--- config.mk ---
export PLATFORM = ihp-sg13g2
export DESIGN_NAME = seg7_scan_ctrl
export DESIGN_NICKNAME = d
export VERILOG_FILES = /design/src/rtl/seg7_scan_ctrl.sv
export SDC_FILE = /design/constraint.sdc
export NUM_CORES = 1
export LEC_CHECK = 0
export BUFFER_PORTS_ARGS = -buffer_cell sg13g2_buf_2
export CAP_MARGIN = 30
export CORE_UTILIZATION = 40
export DETAILED_ROUTE_END_ITERATION = 7
export GPL_TIMING_DRIVEN = 0
export PLACE_DENSITY = 0.69
export SLEW_MARGIN = 20
export SYNTH_ARGS = -nofsm -noshare
export SYNTH_HDL_FRONTEND = slang
export SYNTH_SLANG_ARGS = --single-unit
--- constraint.sdc ---
create_clock -name clk -period 4 [get_ports clk]
set_input_delay 0.6 -clock clk [delete_from_list [all_inputs] [get_ports clk]]
set_output_delay 0.6 -clock clk [all_outputs]
set_load 0.02 [all_outputs]
--- src/rtl/seg7_scan_ctrl.sv ---
// seg7_scan_ctrl: time-multiplexed BCD seven-segment scanner with blanking,
// leading-zero suppression and frame-aligned shadow updates.
module seg7_scan_ctrl #(
    parameter int DIGITS = 4,
    parameter int DIV    = 50000,
    parameter int BLANK  = 500
) (
    input  logic                  clk,
    input  logic                  rst_n,
    input  logic                  enable,
    input  logic                  lz,
    input  logic                  load,
    input  logic [4*DIGITS-1:0]   value,
    output logic [6:0]            seg,
    output logic [DIGITS-1:0]     an,
    output logic                  frame_done
);
    localparam int TW = $clog2(DIV);
    localparam int SW = DIGITS > 1 ? $clog2(DIGITS) : 1;

    logic [TW-1:0]       tick, tick_n;
    logic [SW-1:0]       slot, slot_n;
    logic [4*DIGITS-1:0] disp, disp_n, pend;
    logic                pend_v, boundary, xfer, dark;
    logic [3:0]          digit;
    logic [DIGITS-1:0]   hi_zero;

    function automatic logic [6:0] decode(input logic [3:0] d);
        case (d)
            4'd0: return 7'b0000001;
            4'd1: return 7'b1001111;
            4'd2: return 7'b0010010;
            4'd3: return 7'b0000110;
            4'd4: return 7'b1001100;
            4'd5: return 7'b0100100;
            4'd6: return 7'b0100000;
            4'd7: return 7'b0001111;
            4'd8: return 7'b0000000;
            4'd9: return 7'b0000100;
            default: return 7'b1111111;
        endcase
    endfunction

    // Outputs are registered from the next-state values so they always match
    // the tick/slot/disp held in the same cycle.
    always_comb begin
        boundary = enable && tick == TW'(DIV - 1) && slot == SW'(DIGITS - 1);
        xfer     = pend_v && (boundary || !enable);
        tick_n   = (!enable || tick == TW'(DIV - 1)) ? '0 : tick + 1'b1;
        slot_n   = !enable ? '0 :
                   tick != TW'(DIV - 1) ? slot :
                   slot == SW'(DIGITS - 1) ? '0 : slot + 1'b1;
        disp_n   = xfer ? pend : disp;
        hi_zero  = '0;
        hi_zero[DIGITS-1] = disp_n[4*DIGITS-1 -: 4] == 4'd0;
        for (int k = DIGITS - 2; k >= 0; k--)
            hi_zero[k] = hi_zero[k+1] && disp_n[4*k +: 4] == 4'd0;
        digit    = disp_n[{slot_n, 2'b00} +: 4];
        dark     = !enable || int'(tick_n) < BLANK ||
                   (lz && slot_n != '0 && hi_zero[slot_n]);
    end

    always_ff @(posedge clk or negedge rst_n) begin
        if (!rst_n) begin
            tick       <= '0;
            slot       <= '0;
            disp       <= '0;
            pend       <= '0;
            pend_v     <= 1'b0;
            seg        <= '1;
            an         <= '1;
            frame_done <= 1'b0;
        end else begin
            tick       <= tick_n;
            slot       <= slot_n;
            disp       <= disp_n;
            if (load) pend <= value;
            pend_v     <= load ? 1'b1 : xfer ? 1'b0 : pend_v;
            seg        <= dark ? '1 : decode(digit);
            an         <= dark ? '1 : ~(DIGITS'(1) << slot_n);
            frame_done <= tick_n == TW'(DIV - 1) && slot_n == SW'(DIGITS - 1);
        end
    end
endmodule

==> results of run 1 <==
-- state kept, by name (all words and copies together), names as in the netlist --
register,count
disp,16
pend,16
tick,16
seg,7
an,4
slot,2
frame_done,1
pend_v,1
-- layer usage --
layer	up-vias	track usage [%]	wire length, µm	part of all wire (%)
Metal1	1268	-	-	-
Metal2	1085	14.8	5030	52
Metal3	33	9.38	4430	46
Metal4	0	0	153	1.6
Metal5	-	0	0	0
-- where the power goes --
group          internal (W)  switching, W
combinational     0.0000627     0.0000606
sequential         0.000904     0.0000201
clock              0.000302      0.000167
-- synthesized netlist by cell type (4+ instances only) --
cell type / number
a21o_1: 4
a21oi_1: 12
a22oi_1: 7
and2_1: 8
and3_1: 4
and4_1: 5
buf_1: 6
dfrbpq_1: 63
inv_1: 16
mux2_1: 22
mux2_2: 11
nand2_1: 25
nand2b_1: 7
nand3_1: 15
nand4_1: 8
nor2_1: 29
nor2b_1: 10
nor4_1: 11
o21ai_1: 9
xnor2_1: 7
xor2_1: 8
-- layout make-up --
| type | instances | area (µm²) | area share, % |
|---|---|---|---|
| sequential | 63 | 3090 | 46.8 |
| clock inverter | 1 | 5.44 | 0.0825 |
| multi-input combinational | 218 | 2440 | 37.0 |
| clock buffer | 17 | 392 | 5.94 |
| timing repair buffer | 50 | 417 | 6.33 |
| buffer | 13 | 169 | 2.56 |
| inverter | 16 | 87.1 | 1.32 |
-- through the flow --
step	total power [W]	util [%]	instances	hold slack [ns]	area [µm²]
detailed placement	0.00106	44.3	360	0.304	6200
CTS	0.00153	47.1	378	0.313	6600
global placement	0.00105	43.2	340	0.300	6050
floorplan	0.00101	-	310	0.292	5780
global route	0.00157	47.1	378	0.319	6600
finish	0.00152	47.1	378	0.313	6600
-- kinds of logic after synthesis --
family          after synthesis  share of synthesized area, %
compound gates               35                          6.24
mux                          33                          10.7
xor+xnor                     15                          3.77
buf+inv                      29                          4.42
flops                        63                          53.4
simple gates                135                          21.5
-- how the worst max path moves through the flow --
stage	end	slack (ns)	depth (start not counted)
after floorplan	seg[4]	2.10	11
after global routing	seg[0]	0.92	15
after detailed placement	seg[0]	1.12	15
after global placement	seg[5]	1.82	12
after CTS	seg[0]	1.18	15
final	seg[0]	1.21	15
==> metrics.md, run 1 <==
| Metric | Value |
|---|---|
| Worst-Skew Late Latency | `0.34 ns` |
| Worst setup path startpoint | `tick[0]` |
| # setup viols final | `0` |
| DRC errors left | `0` |
| Pin count of the biggest net entering global routing | `17` |
| DP HPWL | `7.47 mm` |
| CTS Hold Bufs | `0` |
| Startpoint types | `flop` |
| Iter 0 DRT Violations | `139` |
| # IOs | `33` |
| Die area | `0.0241 mm²` |
| Wire length per cell | `25.4 µm` |
| Max-Cap Viols | `0` |
| Mapped Avg Cell Area | `18.7 µm²` |
| CP Capture Type | `flop` |
| Routed Antenna Nets | `0` |
| Max-fanout violation count | `1` |
| Max clock buf depth | `2` |
| Cell Area, Synth | `0.00578 mm²` |
| Slowest CP cell | `dfrbpq_1` |
| Reg-to-reg endpoint | `seg[0]` |
| Worst reg-to-reg path cell count | `15` |
| Slew Viols, Final | `0` |
| Setup ws final | `1.21 ns` |
| WL final | `9.62 mm` |
| First-pass GRT wire length | `15.9 mm` |
| Violated checks | `max-fanout violations` |
| Crit-path cells | `nand4_1, nor4_2, buf_1, a21oi_2, buf_8, buf_1, buf_16, buf_1, mux2_2, nand2_1, or3_1, nand4_1, buf_4, buf_1, nor4_1` |
| Final min period | `2.79 ns` |
| Port buffer count | `30` |
| Nets | `400` |
| Tightest Pin Transition | `0.346 ns` |
| Core area | `0.0140 mm²` |
| Chip Height | `155 µm` |
| Post-synth top flop | `dfrbpq_1` |
| Setup WS pre-CTS | `1.12 ns` |
| Critical Path Most Common Cell | `buf_1` |
| Slowest Stage Delay on Critical Path | `0.25 ns` |
| PwrDens | `230 mW/mm²` |
| Leakage power | `497 nW` |
| CP arrival | `2.97 ns` |
| Setup Fix Bufs, Post-CTS | `0` |
| Ant diodes | `0` |
| Pre-antenna DRT Iters | `4` |
| WS Path Type | `flop to flop` |
| Clock Sink Count | `63` |
| Area Overhead vs Synth | `14.1%` |
| Relative slew slack | `86.2%` |
| WHS Path Cells | `1` |
| WP buf/inv | `7` |
| Row count | `31` |
| Commonest cells after routing, fill and taps aside | `63 x dfrbpq_1, 33 x buf_2, 29 x nor2_1` |
| CTS-repair resized insts | `0` |
| Hold endpoint | `disp[1]` |
| F_max | `359 MHz` |
| CP required | `4.19 ns` |
| CTS buffer count | `17` |
| Syn Inst Count | `310` |
| Root Buffer | `buf_4` |
| Worst hold path startpoint | `disp[1]` |
| Overall routing resource usage | `5.90%` |
| Maximum VDD drop | `2.27 mV` |
| Share of the synthesized area in the top cell type | `53.4%` |
| Distinct cells, synth | `35` |
| Synthesized netlist net count | `331` |
| FILL cells | `835` |
| Tap cells | `0` |
| Worst hold path type | `flop to flop` |
| CP top delay family | `buffers and inverters` |
| GPL Wtd Cong | `0.487` |
| Worst R2R Start | `tick[0]` |
| Initial Utilization | `41.3%` |
| Remaining Overflow, GRT | `0` |
| H-tree depth | `4` |
| Crit Path Max Fanout | `8` |
| Clock slew at reported path FFs | `0.03 ns` |
| Most common cell after layout, fill and taps aside | `dfrbpq_1` |
| RSZ-0062 raised after global routing | `false` |
| Number of synthesized register bits | `63` |
| Post-synthesis sequential area ratio | `53.4%` |
| Antenna violations before repair | `0` |
| R2R setup slack | `1.21 ns` |
| Post-DR vias/cell | `6.31` |
| Vias | `2386` |
| Final Hold Vio Count | `0` |
| Vias in the first global route | `2554` |
| Synth top area cells | `dfrbpq_1 53%, mux2_1 6.9%, mux2_2 3.8%` |
| Share of layout cells above drive strength 1 | `18.3%` |
| Status | `complete, but fails checks` |
| Ys Warns | `1` |
| CTS tree | `done` |
| Yosys top cell by area | `dfrbpq_1` |
| Post-route clock period utilization | `69.7%` |
| Post-route setup TNS | `0 ns` |
| Worst Skew | `0.0115 ns` |
| Die W | `155 µm` |
Power figures use the tool's default switching activity.
==> run 2: changes to the inputs <==
--- a/config.mk
+++ b/config.mk
@@ -10,7 +10,7 @@
 export CORE_UTILIZATION = 40
 export DETAILED_ROUTE_END_ITERATION = 7
 export GPL_TIMING_DRIVEN = 0
-export PLACE_DENSITY = 0.69
+export PLACE_DENSITY = 0.71
 export SLEW_MARGIN = 20
 export SYNTH_ARGS = -nofsm -noshare
 export SYNTH_HDL_FRONTEND = slang
==> constraint.sdc (replaced) <==
create_clock -name clk -period 2.4 [get_ports clk]
set_input_delay 0.36 -clock clk [delete_from_list [all_inputs] [get_ports clk]]
set_output_delay 0.36 -clock clk [all_outputs]
set_load 0.02 [all_outputs]
==> metrics.md, run 2 (synthesis gave the netlist of run 1 again) <==
| Metric | Value |
|---|---|
| Largest regs | `disp: 16 flops, pend: 16 flops, tick: 16 flops` |
| Switching power | `0.000422 W (+70%)` |
| Port buffer count | `30 (unchanged)` |
| WHS | `0.211 ns (-0.102 ns)` |
| Core area | `0.0140 mm² (unchanged)` |
| Post-Place Cells | `360 (unchanged)` |
| Overall routing resource usage | `5.91% (+0.0083 points)` |
| Pre-antenna DRT Iters | `4 (unchanged)` |
| Chip Height | `155 µm (unchanged)` |
| Max-fanout violation count | `1 (unchanged)` |
| Flop pwr share | `60.7% (-0.2 points)` |
| Metal3 wire len | `4.51 mm (+1.8%)` |
| Crit Path Max Fanout | `8 (unchanged)` |
| Pint | `0.00212 W (+67%)` |
| Die W | `155 µm (unchanged)` |
| Share of layout cells above drive strength 1 | `19.6% (+1.4 points)` |
| Power Total | `0.00254 W (+67%)` |
| Die area | `0.0241 mm² (unchanged)` |
| Wire length per cell | `25.4 µm (-0.18%)` |
| Clock Sink Count | `63 (unchanged)` |
| Root Buffer | `buf_4` |
| Worst hold path type | `primary input to flop` |
| Final min period | `2.27 ns (-0.518 ns)` |
| Post-route clock period utilization | `94.6% (+25 points)` |
| First-pass GRT wire length | `15.9 mm (+0.23%)` |
| Max-Cap Viols | `0 (unchanged)` |
| WHS Path Cells | `2 (+1)` |
| F_max | `440 MHz (+23%)` |
| FILL cells | `799 (-4.3%)` |
| Remaining Overflow, GRT | `0 (unchanged)` |
| DR WL Metal4 | `172 µm (+12%)` |
| DRC errors left | `0 (unchanged)` |
| Max clock buf depth | `2 (unchanged)` |
| PwrDens | `381 mW/mm² (+66%)` |
| Pin count of the biggest net entering global routing | `17 (unchanged)` |
| Routed Antenna Nets | `0 (unchanged)` |
| Slew Viols, Final | `0 (unchanged)` |
| Maximum VDD drop | `3.77 mV (+66%)` |
| CTS buffer count | `17 (unchanged)` |
| # setup viols final | `0 (unchanged)` |
| Clock slew at reported path FFs | `0.03 ns (about the same)` |
| H-tree depth | `4 (unchanged)` |
| Share of total power in the clock network | `31.1% (+0.2 points)` |
| # IOs | `33 (unchanged)` |
| Startpoint types | `flop` |
| Row count | `31 (unchanged)` |
| Violated checks | `max-fanout violations` |
| Switching Fraction | `16.6% (+0.27 points)` |
| Relative slew slack | `89.3% (+3.1 points)` |
| Post-route cell area | `0.00666 mm² (+0.91%)` |
| Commonest cells after routing, fill and taps aside | `62 x dfrbpq_1, 35 x buf_2, 29 x nor2_1` |
| DRT Metal2 WL | `5.02 mm (-0.34%)` |
| CTS Hold Bufs | `0 (unchanged)` |
| Tightest Pin Transition | `0.268 ns (-0.0778 ns)` |
| Area Overhead vs Synth | `15.1%` |
| Post-DR vias/cell | `6.29 (-0.43%)` |
| Nets | `404 (+1.0%)` |
| Worst R2R Start | `tick[1]` |
| GPL Wtd Cong | `0.490 (+0.51%)` |
| Tap cells | `0 (unchanged)` |
| CP arrival | `2.47 ns (-0.50 ns)` |
| Hold endpoint | `pend[5]` |
| Iter 0 DRT Violations | `179 (+29%)` |
| Reg-to-reg endpoint | `seg[0]` |
| Status | `complete, but fails checks` |
| CP Capture Type | `flop` |
| CTS tree | `done` |
| Initial Utilization | `41.3% (unchanged)` |
| Final Hold Vio Count | `0 (unchanged)` |
| Comb power frac | `8.2% (about the same)` |
| Vias in the first global route | `2503 (-2.0%)` |
| DP HPWL | `7.42 mm (-0.64%)` |
| Placed Area | `0.00620 mm² (unchanged)` |
| CP required | `2.60 ns (-1.59 ns)` |
| WL final | `9.70 mm (+0.87%)` |
| Antenna violations before repair | `0 (unchanged)` |
| Ant diodes | `0 (unchanged)` |
| Finished Core Util | `47.5% (+0.43 points)` |
| Worst Skew | `0.0102 ns (-0.00128 ns)` |
| Worst hold path startpoint | `value[5]` |
| R2R setup slack | `0.13 ns (-1.08 ns)` |
| Worst reg-to-reg path cell count | `15 (unchanged)` |
| Worst-Skew Late Latency | `0.34 ns (about the same)` |
| Leakage power | `500 nW (+0.58%)` |
| Most common cell after layout, fill and taps aside | `dfrbpq_1` |
| Fin cells | `382 (+1.1%)` |
| WS Path Type | `flop to flop` |
| Vias | `2401 (+0.63%)` |
## run 2: cell count changes in the layout (fill, tap and decap cells not counted), sizes merged
cell  delta
buf      +4
## run 2: worst max-delay path by stage
| stage | cells past startpoint | to | startpoint | slack [ns] |
|---|---|---|---|---|
| 3_5_place_dp | 15 | seg[0] | tick[0] | -0.31 |
| 4_1_cts | 14 | seg[0] | tick[13] | 0.01 |
| 5_1_grt | 15 | seg[0] | tick[3] | -0.03 |
| 6_report | 15 | seg[0] | tick[1] | 0.13 |
| 3_3_place_gp | 9 | seg[0] | tick[0] | 0.21 |
| 2_1_floorplan | 11 | seg[4] | tick[0] | 0.55 |
## run 2: metrics by stage
stage	worst slack, ns	TNS [ns]
2_1_floorplan	0.554	0
3_3_place_gp	0.215	0
3_5_place_dp	-0.312	-2.41
4_1_cts	0.0113	0
5_1_grt	-0.0314	-0.0561
6_report	0.129	0
## run 2: power by group through the flow
stage | Sequential, W | Clock, W | Combinational, W
6_report | 0.00154 | 0.000790 | 0.000207
5_1_grt | 0.00155 | 0.000849 | 0.000230
4_1_cts | 0.00154 | 0.000806 | 0.000206
3_5_place_dp | 0.00155 | 0 | 0.000204
3_3_place_gp | 0.00155 | 0 | 0.000193
2_1_floorplan | 0.00154 | 0 | 0.000147
## run 2: final cells by class
| type | instances | area, µm² | area share [%] |
|---|---|---|---|
| plain buffers | 13 | 169 | 2.53 |
| clock buffers | 17 | 392 | 5.89 |
| clock inverters | 1 | 5.44 | 0.0818 |
| inverters | 16 | 87.1 | 1.31 |
| multi-input cells | 218 | 2450 | 36.8 |
| flip-flops and latches | 63 | 3090 | 46.4 |
| repair buffers | 54 | 464 | 6.98 |
## run 2: what timing repair did
action,in CTS,in global routing
resized for setup,3,5
pin swaps,2,2
endpoints found under the setup margin,11,10
setup buffers,1,3
cloned,0,0
## run 2: worst max-delay path, stage by stage (launching register included)
cell,delay (ns)
dfrbpq_1,0.23
nand4_1,0.21
nor4_2,0.21
buf_4,0.16
a21oi_2,0.06
buf_8,0.09
buf_4,0.11
buf_16,0.09
buf_2,0.13
mux2_2,0.16
nand2_1,0.05
or3_1,0.10
nand4_1,0.15
buf_4,0.12
buf_2,0.11
nor4_1,0.15
## run 2: per-layer routing
metal	track usage, %	vias to the layer above	share of wire, %
Metal1	-	1280	-
Metal2	14.5	1076	52
Metal3	9.69	45	46
Metal4	0	0	1.8
Metal5	0	-	0
